==> src/rtl/morse_pkg.sv <==
// Shared types for the Morse letter player.
// Used by the input conditioner, decoder and FSM stages.
package morse_pkg;

    localparam int SEL_W = 3;

    typedef enum logic [1:0] {
        IDLE      = 2'd0,
        WAIT_ACK  = 2'd1,
        WAIT_DONE = 2'd2
    } cond_state_t;

endpackage

==> src/rtl/debounce_bit.sv <==
// One raw asynchronous input: synchroniser chain followed by a
// stability counter that only moves the output after a long quiet period.
module debounce_bit #(
    parameter int DEBOUNCE_CYCLES = 500000,
    parameter int SYNC_STAGES     = 2
) (
    input  logic clk,
    input  logic rst,
    input  logic i_raw,
    output logic o_deb
);

    localparam int CW = $clog2(DEBOUNCE_CYCLES + 1);
    localparam logic [CW-1:0] LAST = CW'(DEBOUNCE_CYCLES - 1);

    logic [SYNC_STAGES-1:0] r_sync;
    logic [CW-1:0]          r_cnt;
    logic                   r_deb;
    logic                   w_sync;

    assign w_sync = r_sync[SYNC_STAGES-1];
    assign o_deb  = r_deb;

    always_ff @(posedge clk) begin
        if (rst) begin
            r_sync <= '0;
            r_cnt  <= '0;
            r_deb  <= 1'b0;
        end else begin
            r_sync <= {r_sync[SYNC_STAGES-2:0], i_raw};
            if (w_sync == r_deb) begin
                r_cnt <= '0;
            end else if (r_cnt == LAST) begin
                r_deb <= w_sync;
                r_cnt <= '0;
            end else begin
                r_cnt <= r_cnt + 1'b1;
            end
        end
    end

endmodule

==> src/rtl/morse_input_conditioner.sv <==
// Start-button and letter-select front end: debounces inputs, turns a press
// into one start pulse and interlocks with the blink stage's finish flag.
module morse_input_conditioner
    import morse_pkg::*;
#(
    parameter int DEBOUNCE_CYCLES = 500000,
    parameter int SYNC_STAGES     = 2,
    parameter int ACK_TIMEOUT     = 16
) (
    input  logic             clk,
    input  logic             rst,
    input  logic             en_btn,
    input  logic [SEL_W-1:0] sw_raw,
    input  logic             finish,
    output logic             start,
    output logic [SEL_W-1:0] sel,
    output logic             busy,
    output logic             rejected
);

    localparam int TW = $clog2(ACK_TIMEOUT + 1);
    localparam logic [TW-1:0] TO_LAST = TW'(ACK_TIMEOUT - 1);

    logic             w_en_deb;
    logic [SEL_W-1:0] w_sw_deb;
    logic             w_press;
    logic             w_start_nxt;
    logic             w_rej_nxt;
    cond_state_t      w_state_nxt;

    cond_state_t      r_state;
    logic             r_en_prev;
    logic             r_start;
    logic             r_rej;
    logic [SEL_W-1:0] r_sel;
    logic [TW-1:0]    r_to_cnt;

    debounce_bit #(
        .DEBOUNCE_CYCLES(DEBOUNCE_CYCLES),
        .SYNC_STAGES    (SYNC_STAGES)
    ) u_db_en (
        .clk  (clk),
        .rst  (rst),
        .i_raw(en_btn),
        .o_deb(w_en_deb)
    );

    for (genvar g = 0; g < SEL_W; g++) begin : g_sw
        debounce_bit #(
            .DEBOUNCE_CYCLES(DEBOUNCE_CYCLES),
            .SYNC_STAGES    (SYNC_STAGES)
        ) u_db_sw (
            .clk  (clk),
            .rst  (rst),
            .i_raw(sw_raw[g]),
            .o_deb(w_sw_deb[g])
        );
    end

    // Only the debounced rising edge counts; releases are ignored.
    assign w_press = w_en_deb & ~r_en_prev;

    always_comb begin
        w_state_nxt = r_state;
        w_start_nxt = 1'b0;
        w_rej_nxt   = 1'b0;
        unique case (r_state)
            IDLE: begin
                if (w_press) begin
                    if (finish) begin
                        w_start_nxt = 1'b1;
                        w_state_nxt = WAIT_ACK;
                    end else begin
                        w_rej_nxt = 1'b1;
                    end
                end
            end
            WAIT_ACK: begin
                w_rej_nxt = w_press;
                if (!finish) begin
                    w_state_nxt = WAIT_DONE;
                end else if (r_to_cnt == TO_LAST) begin
                    w_state_nxt = IDLE;
                end
            end
            WAIT_DONE: begin
                w_rej_nxt = w_press;
                if (finish) begin
                    w_state_nxt = IDLE;
                end
            end
            default: w_state_nxt = IDLE;
        endcase
    end

    always_ff @(posedge clk) begin
        if (rst) begin
            r_state   <= IDLE;
            r_en_prev <= 1'b0;
            r_start   <= 1'b0;
            r_rej     <= 1'b0;
            r_sel     <= '0;
            r_to_cnt  <= '0;
        end else begin
            r_state   <= w_state_nxt;
            r_en_prev <= w_en_deb;
            r_start   <= w_start_nxt;
            r_rej     <= w_rej_nxt;
            if (w_start_nxt) begin
                r_sel <= w_sw_deb;
            end
            if (r_state == WAIT_ACK && finish) begin
                r_to_cnt <= r_to_cnt + 1'b1;
            end else begin
                r_to_cnt <= '0;
            end
        end
    end

    assign start    = r_start;
    assign rejected = r_rej;
    assign sel      = r_sel;
    assign busy     = (r_state != IDLE);

endmodule

==> config.mk <==
export PLATFORM = asap7
export DESIGN_NAME = morse_input_conditioner
export DESIGN_NICKNAME = d
export VERILOG_FILES = /design/src/rtl/morse_pkg.sv /design/src/rtl/debounce_bit.sv /design/src/rtl/morse_input_conditioner.sv
export SDC_FILE = /design/constraint.sdc
export NUM_CORES = 1
export LEC_CHECK = 0
export ABC_CLOCK_PERIOD_IN_PS = 393
export BUFFER_PORTS_ARGS = -buffer_cell BUFx4_ASAP7_75t_R
export CORE_MARGIN = 0.75
export CORE_UTILIZATION = 45
export CORNER = BC
export CTS_CLUSTER_SIZE = 25
export DETAILED_ROUTE_END_ITERATION = 7
export PLACE_DENSITY = 0.69
export SYNTH_ARGS = -nofsm -noshare
export SYNTH_HDL_FRONTEND = slang
export SYNTH_HIERARCHICAL = 1
export SYNTH_MINIMUM_KEEP_SIZE = 0
export SYNTH_SLANG_ARGS = --single-unit
==> constraint.sdc <==
# times in ps, capacitances in fF
create_clock -name clk -period 393 [get_ports clk]
set_clock_uncertainty 10 [all_clocks]
set_input_delay 19.65 -clock clk [delete_from_list [all_inputs] [get_ports clk]]
set_output_delay 19.65 -clock clk [all_outputs]
set_load 0.5 [all_outputs]
=== After elaboration in Yosys (flattened, before gate mapping) ===
Index checks and enable logic that the tools add are counted.

* Input port bits: 7
* Output and inout port bits: 6
* Bits in latches: 0
* Memories kept: 0
* Word-level logic and storage cells: 71
* Memory bits (writable): 0
* Bits in read-only memories: 0
* Register bits: 101

* Add/sub/neg operators: 5
* Muxes and demuxes: 12
* Magnitude comparators: 0
* Shift operators: 0
* Multiply operators: 0
* Div/mod/pow operators: 0
* Equality and inequality tests: 15
* Bitwise gates (word level): 7
* Reduce and logical (&&, ||, !) cells: 14

{| class="wikitable"
|+ Operator list
! cell !! number
|-
| $add A19 B1 Y19 const B || 4
|-
| $eq A19 B19 Y1 const B || 4
|-
| $reduce_or A3 Y1 || 4
|-
| $mux W2 || 5
|-
| $reduce_and A2 Y1 || 4
|-
| $ne A2 B2 Y1 const B || 3
|-
| $not A1 Y1 || 6
|-
| $pmux W2 S3 || 1
|-
| $add A5 B1 Y5 const B || 1
|-
| $eq A5 B4 Y1 const B || 1
|-
| $mux W1 || 5
|-
| $eq A1 B1 Y1 || 4
|-
| $reduce_and A4 Y1 || 1
|-
| $reduce_or A2 Y1 || 2
|-
| $ne A3 B3 Y1 const B || 1
|-
| $eq A2 B1 Y1 const B || 1
|-
| $eq A2 B2 Y1 const B || 1
|-
| $logic_not A2 Y1 || 1
|-
| $pmux W1 S2 || 1
|-
| $reduce_bool A2 Y1 || 1
|-
| $and A1 B1 Y1 || 1
|-
| $logic_and A1 B1 Y1 || 1
|}

=== Depth between registers and ports, before layout ===
Gate-level depths: netlist of run 1.

* Depth in word-level cells: 4
* Gate-level depth with buffers: 7
* Mapped depth without buffers: 4

=== Cells and area by module ===
Netlist of run 1, hierarchy kept.

{| class="wikitable"
|+ By module, submodules not included
! module !! cells each !! instances !! area each (um^2) !! sequential area each (um^2)
|-
| debounce_bit || 100 || 4 || 14.274 || 6.415
|-
| morse_input_conditioner || 58 || 1 || 8.034 || 3.791
|}

=== Least setup slack after synthesis of run 1 ===
OpenSTA, ideal clock, no wires.

* Path kind: reg-to-reg
* From: reg g_sw[0].u_db_sw.r_cnt[0]
* To: reg g_sw[0].u_db_sw.r_cnt[12]
* Setup slack: 190.5 ps
* Cell stages (with the launch flop): 6
* Period minus slack after synthesis: 202.5 ps
* Data arrival time: 182.4 ps
* Path through: DFFHQNx1 -> OR5x1 -> BUFx6f -> OR5x1 -> OA21x2 -> OA211x2

* Word-level cells in the longest chain between the ends: 2
* Elaborated cells between the ends (all ways): 3
* Those cells by class: add/sub: 1; eq/ne: 1; reduce/logical: 1

{| class="wikitable"
|+ RTL lines
! what !! RTL line !! text
|-
| start, declared || debounce_bit.sv:17 || <nowiki>logic [CW-1:0] r_cnt;</nowiki>
|-
| start signal, assigned || debounce_bit.sv:37 || <nowiki>r_cnt <= r_cnt + 1'b1;</nowiki>
|-
| branches (longest 2 deep; another with $add A19 B1 Y19) || - ||
|}

Parallel ways; which one is timed is not known.
A chain may end at the register's enable or synchronous reset.

=== Final worst setup path of run 1 ===
* From: reg g_sw[1].u_db_sw.r_cnt[0]
* To: reg g_sw[1].u_db_sw.r_cnt[11]

* Word-level cells in the longest chain between the ends: 2
* Elaborated cells between the ends (all ways): 3
* Those cells by class: add/sub: 1; eq/ne: 1; reduce/logical: 1

{| class="wikitable"
|+ RTL lines
! what !! RTL line
|-
| start, declared || debounce_bit.sv:17
|-
| start signal, assigned || debounce_bit.sv:37
|-
| branches (longest 2 deep; another with $add A19 B1 Y19) || -
|}

Parallel ways; which one is timed is not known.

==> flow_metrics.py, run 1 <==
metrics = {
    "outcome": {
        "status": "finished clean",
    },
    "logic_synthesis": {
        "synth_compound_area_frac": 0.128,
        "synthArstFlopShare": 0,
        "yosys_warnings": 36,
        "yosys.area_share.adder": 0,
        "synth-xor-area-share": 0.0468,
        "syn_nets": 465,
        "syn-cell-area_sq_um": 65.1,
        "yosys.area_share.simple": 0.315,
        "ys_seq_area_frac": 0.452,
        "synthFlopType": "DFFHQNx1",
        "avgSynthCellArea_sq_um": 0.142,
        "synthCells": 458,
        "ys_types": 25,
        "synth_comb_area_leader": "simple AND/OR/NAND/NOR gates",
        "synth_seq_cells": 101,
    },
    "clock_tree": {
        "cts_buffers": 9,
        "cts-root-buf": "BUFx4",
        "path_clk_slew_ps": 22,
        "cts_tree": "built",
        "insertion_delay_ps": 50,
        "cts_setup_buffers": 0,
        "clkSinkCount": 101,
        "clock_path_buffers": 2,
        "htreeDepth": 3,
    },
    "layout": {
        "n_fill_cell": 691,
        "multiInputGateArea_sq_um": 31.9,
        "regArea_sq_um": 29.5,
        "drive_gt1_frac": 0.357,
        "layout_common_cells": "101 x DFFHQNx1, 43 x AND3x1, 41 x OAI21x1",
        "final_cells": 573,
        "final_common_cell": "DFFHQNx1",
        "nNetsFinal": 487,
        "antennaDiodeCount": 0,
        "area_growth_pct": 7.16,
    },
    "placed_design": {
        "place.port_buffers": 12,
        "dp_hpwl_um": 599,
        "dp_slack_ps": 151,
        "placedCellCount": 540,
        "place_congestion": 0.530,
    },
    "sta": {
        "fin_setup_tns_ps": 0,
        "period_minus_slack_ps": 241,
        "worst_slack_ps": 152,
        "setup_violations": 0,
        "tightest_slew_ps": 101,
        "max_freq_mhz": 4140,
        "rsz0062_at_grt": "no",
        "drv_slew": 0,
        "relSlewSlack": 0.686,
        "finalHoldWorstSlack_ps": 4.74,
        "hold_viol": 0,
        "fin_crit_sh": 0.614,
    },
    "floorplan": {
        "num_rows": 44,
        "die_h_um": 13.5,
        "ios": 13,
        "core_sq_um": 142,
        "initial_utilization": 0.457,
        "die_x_um": 13.5,
        "dieArea_sq_um": 183,
    },
    "route": {
        "wl_m3_um": 425,
        "dr.pass1.iters": 4,
        "vias_per_cell": 6.66,
        "drt_iter0_drc": 80,
        "wirelength_um": 868,
        "wl_m4_um": 45,
        "detail_route.wl_per_cell_um": 1.51,
        "wirelength_m2_um": 381,
        "drcViolationCount": 0,
        "antenna_left": 0,
        "vias": 3814,
    },
    "setup_path": {
        "worst_setup_path_start_kind": "register",
        "endpoint_kind": "register",
        "critPathMaxFanout": 16,
        "path_class": "reg2reg",
        "cp_data_required_time_ps": 425,
        "arrival_ps": 274,
    },
    "grt": {
        "grt_max_degree": 19,
        "grt_pass1_wl_mm": 1.52,
        "grt_use_total": 0.0639,
        "grt_pass1_vias": 3638,
        "overflow": 0,
    },
    "pwr": {
        "sw_frac_of_total": 0.216,
        "leakagePower_nw": 43.7,
        "intPower_mw": 0.512,
        "power.switching_mw": 0.141,
        "seq_power_share": 0.593,
        "combPwrFrac": 0.023,
        "power_density_nw_per_um2": 9370,
        "pwr-share-clk": 0.384,
        "ir_worst_vdd_mv": 2.67,
    },
    "flow_run": {
        "maxCapViolCount": 0,
    },
    "hold_path": {
        "worstHoldPathType": "in2reg",
    },
}
## Yosys cell counts (5+ instances only)
library cell  number  share of area
BUFx6f            14          0.031
NAND2x1           39          0.052
OA211x2           27          0.048
OR3x4              8          0.016
OR5x1             16          0.029
AND3x1            43          0.058
OR3x1             32          0.043
OR2x4              8          0.014
OR2x2             23          0.031
INVx1             31          0.021
NOR2x1             5         0.0067
DFFHQNx1         101           0.45
OAI21x1           41          0.073
AND2x2            29          0.039
XOR2x2            17          0.042
## power groups by stage
stage | logic, mW | registers (mW) | clock network (mW)
detailed placement | 0.0116 | 0.403 | 0
finish | 0.0153 | 0.387 | 0.251
CTS | 0.0154 | 0.387 | 0.256
global placement | 0.0115 | 0.403 | 0
global route | 0.0162 | 0.388 | 0.266
floorplan | 0.00849 | 0.403 | 0
## metrics by stage
step / utilization / area, sq um / total power [mW]
after CTS: 0.490 / 69.8 / 0.659
after global placement: 0.467 / 66.5 / 0.415
after detailed placement: 0.467 / 66.5 / 0.415
final: 0.490 / 69.8 / 0.654
after global routing: 0.490 / 69.8 / 0.670
after floorplan: - / 65.1 / 0.412
## state kept, by name, indices dropped and copies added (netlist names)
signal               cells
r_state                  2
start                    1
sel                      3
r_to_cnt                 5
g_sw.u_db_sw/r_sync      6
u_db_en/o_deb            1
r_en_prev                1
u_db_en/r_sync           2
rejected                 1
u_db_en/r_cnt           19
g_sw.u_db_sw/r_cnt      57
g_sw.u_db_sw/o_deb       3
## logic make-up (layout without fill, tap and decap cells)
kind of cell              count (synthesis)  in the layout
AOI/OAI and AO/OA                        72             72
DFF                                     101            101
buffers and inverters                    49             76
xor gates and xnor gates                 19             19
and+or+nand+nor                         217            217
## repair_timing
action,in CTS,in global routing
hold buffers,17,0
resized for setup,0,0
endpoints found under the hold margin,19,0
## routing by layer
metal	vias up	share of wire	global-route usage
M4	15	0.052	0.0226
M5	0	0.018	0.0207
M1	1626	-	-
M3	118	0.49	0.124
M2	2055	0.44	0.144
M6	0	0	0
M7	-	0	0
## area by class of cell
cell class / instances / area share
inverter: 31 / 0.0194
sequential: 101 / 0.422
clock buffer: 13 / 0.0249
timing repair buffer: 29 / 0.0353
tap: 88 / 0.0368
multi-input combinational: 308 / 0.457
clock inverter: 3 / 0.00418
## critical path: stages (launching register included)
cell and delay [ps]:
DFFHQNx1 51, OR5x1 52, OR3x1 63, XOR2x2 38, AND2x2 14
## final timing paths
| kind | from | end | slack [ps] | cells past startpoint |
|---|---|---|---|---|
| max | g_sw[1].u_db_sw/r_cnt[0] | g_sw[1].u_db_sw/r_cnt[11] | 152 | 4 |
| min | finish | r_state[1] | 5 | 5 |
| max reg2reg | g_sw[1].u_db_sw/r_cnt[0] | g_sw[1].u_db_sw/r_cnt[11] | 152 | 4 |
| min reg2reg | g_sw[2].u_db_sw/r_sync[0] | g_sw[2].u_db_sw/r_sync[1] | 22 | 1 |
(Power assumes the default switching activity.)
==> run 2, diff against run 1 <==
--- a/config.mk
+++ b/config.mk
@@ -5,7 +5,7 @@
 export SDC_FILE = /design/constraint.sdc
 export NUM_CORES = 1
 export LEC_CHECK = 0
-export ABC_CLOCK_PERIOD_IN_PS = 393
+export ABC_CLOCK_PERIOD_IN_PS = 236
 export BUFFER_PORTS_ARGS = -buffer_cell BUFx4_ASAP7_75t_R
 export CORE_MARGIN = 0.75
 export CORE_UTILIZATION = 45
==> constraint.sdc (replaced) <==
# times in ps, capacitances in fF
create_clock -name clk -period 236 [get_ports clk]
set_clock_uncertainty 10 [all_clocks]
set_input_delay 11.8 -clock clk [delete_from_list [all_inputs] [get_ports clk]]
set_output_delay 11.8 -clock clk [all_outputs]
set_load 0.5 [all_outputs]
==> run 2 against run 1 <==
Against the previous run: via count rose by 2.6%; global-route usage is 0.29 points higher; register-to-register slack worse by 130 ps; total power grew 76%; sequential share of layout area down 1.2 points.
==> flow_metrics.py, run 2 (same netlist as run 1, synthesis figures left out) <==
metrics = {
    "placed_design": {
        "dp_hpwl_um": 642,
        "place.port_buffers": 12,
        "place_congestion": 0.522,
    },
    "pwr": {
        "sw_frac_of_total": 0.206,
        "pwr-share-clk": 0.417,
        "ir_worst_vdd_mv": 4.46,
        "intPower_mw": 0.916,
        "power_density_nw_per_um2": 16100,
        "seq_power_share": 0.558,
        "leakagePower_nw": 46.7,
        "power.switching_mw": 0.237,
        "combPwrFrac": 0.024,
    },
    "layout": {
        "regArea_sq_um": 29.5,
        "area_growth_pct": 10.2,
        "multiInputGateArea_sq_um": 31.9,
        "top_regs": "g_sw.u_db_sw/r_cnt: 57 flops, u_db_en/r_cnt: 19 flops, g_sw.u_db_sw/r_sync: 6 flops",
        "largest_reg_flops": 57,
        "top_register": "g_sw.u_db_sw/r_cnt",
        "final_common_cell": "DFFHQNx1",
        "layout_common_cells": "101 x DFFHQNx1, 43 x AND3x1, 41 x OAI21x1",
        "n_fill_cell": 688,
        "drive_gt1_frac": 0.378,
        "antennaDiodeCount": 0,
        "nNetsFinal": 504,
        "fin_util": 0.504,
    },
    "clock_tree": {
        "cts_resized": 0,
        "cts_buffers": 9,
        "insertion_delay_ps": 49,
        "cts_tree": "built",
        "postCtsHoldBufs": 20,
        "cts_setup_buffers": 0,
        "path_clk_slew_ps": 21,
        "cts-root-buf": "BUFx4",
        "clock_path_buffers": 2,
        "htreeDepth": 3,
        "clkSinkCount": 101,
    },
    "setup_path": {
        "crit_chain": "OR5x1 > OR5x1 > OA21x2 > OA211x2",
        "reg2reg_from": "g_sw[1].u_db_sw/r_cnt[2]",
        "cp_slowest_stage_delay_ps": 46,
        "endpoint_kind": "register",
        "critPathMaxFanout": 18,
        "cp_data_required_time_ps": 275,
        "path_class": "reg2reg",
        "worst_setup_path_start_kind": "register",
        "cp_common_cell": "OR5x1",
        "critical_path_buf_inv_count": 0,
        "slowest_stage": "DFFHQNx1",
        "arrival_ps": 255,
        "crit_start": "g_sw[1].u_db_sw/r_cnt[2]",
        "critPathTopFamily": "simple AND/OR/NAND/NOR gates",
    },
    "route": {
        "dr.pass1.iters": 4,
        "detail_route.wl_per_cell_um": 1.55,
        "antenna_left": 0,
        "vias": 3912,
        "drt_iter0_drc": 64,
        "vias_per_cell": 6.63,
        "drcViolationCount": 0,
        "wirelength_um": 917,
    },
    "sta": {
        "tightest_slew_ps": 65.1,
        "hold_viol": 0,
        "fin_crit_sh": 0.914,
        "drv_slew": 0,
        "finalHoldWorstSlack_ps": 3.08,
        "period_minus_slack_ps": 216,
        "relSlewSlack": 0.797,
        "rsz0062_at_grt": "no",
        "max_freq_mhz": 4630,
        "fin_setup_tns_ps": 0,
        "setup_violations": 0,
    },
    "flow_run": {
        "maxCapViolCount": 0,
    },
    "grt": {
        "grt_pass1_vias": 3776,
        "grt_max_degree": 19,
        "grt_use_total": 0.0668,
        "grt_pass1_wl_mm": 1.60,
        "overflow": 0,
    },
    "floorplan": {
        "ios": 13,
        "dieArea_sq_um": 183,
        "num_rows": 44,
        "initial_utilization": 0.457,
        "die_h_um": 13.5,
        "die_x_um": 13.5,
        "core_sq_um": 142,
    },
    "hold_path": {
        "worstHoldStart": "en_btn",
        "worstHoldPathType": "in2reg",
    },
    "outcome": {
        "status": "finished clean",
    },
}
==> run 2: worst paths after layout <==
check | end | slack, ps | cells past startpoint
max | g_sw[1].u_db_sw/r_cnt[17] | 20 | 4
min | u_db_en/r_sync[0] | 3 | 5
max reg2reg | g_sw[1].u_db_sw/r_cnt[17] | 20 | 4
min reg2reg | g_sw[0].u_db_sw/r_sync[1] | 22 | 1
==> run 2: layer usage <==
metal	global-route usage	wire, um	up-vias
M6	0	0	0
M7	0	0	-
M4	0.0262	47	14
M1	-	-	1660
M2	0.149	400	2130
M3	0.132	454	108
M5	0.0179	14	0
==> run 2: final cells by class <==
cell class	count	share of cell area
multi-input cells	308	0.445
flip-flops and latches	101	0.410
clock inverters	2	0.00244
clock buffers	14	0.0315
well taps	88	0.0358
repair buffers	46	0.0561
inverters	31	0.0189
==> run 2: power groups by stage <==
| stage | Sequential (mW) | Combinational, mW | Clock, mW |
|---|---|---|---|
| after global placement | 0.671 | 0.0211 | 0 |
| after CTS | 0.644 | 0.0280 | 0.487 |
| after floorplan | 0.671 | 0.0141 | 0 |
| final | 0.644 | 0.0279 | 0.481 |
| after detailed placement | 0.671 | 0.0211 | 0 |
| after global routing | 0.644 | 0.0294 | 0.505 |
==> run 2: worst reg2reg max path, stage by stage, from the launching register on <==
cell and delay [ps]:
DFFHQNx1 46, OR5x1 46, OR5x1 39, OA21x2 36, OA211x2 39
==> run 2: stage by stage <==
stage,power (mW),setup slack (ps),cell area [sq um],std cells
global placement,0.692,20.6,67.9,554
detailed placement,0.692,16.5,67.9,554
finish,1.15,20.2,71.8,590
CTS,1.16,21.4,71.8,590
floorplan,0.686,33.5,65.1,458
global route,1.18,14.5,71.8,590
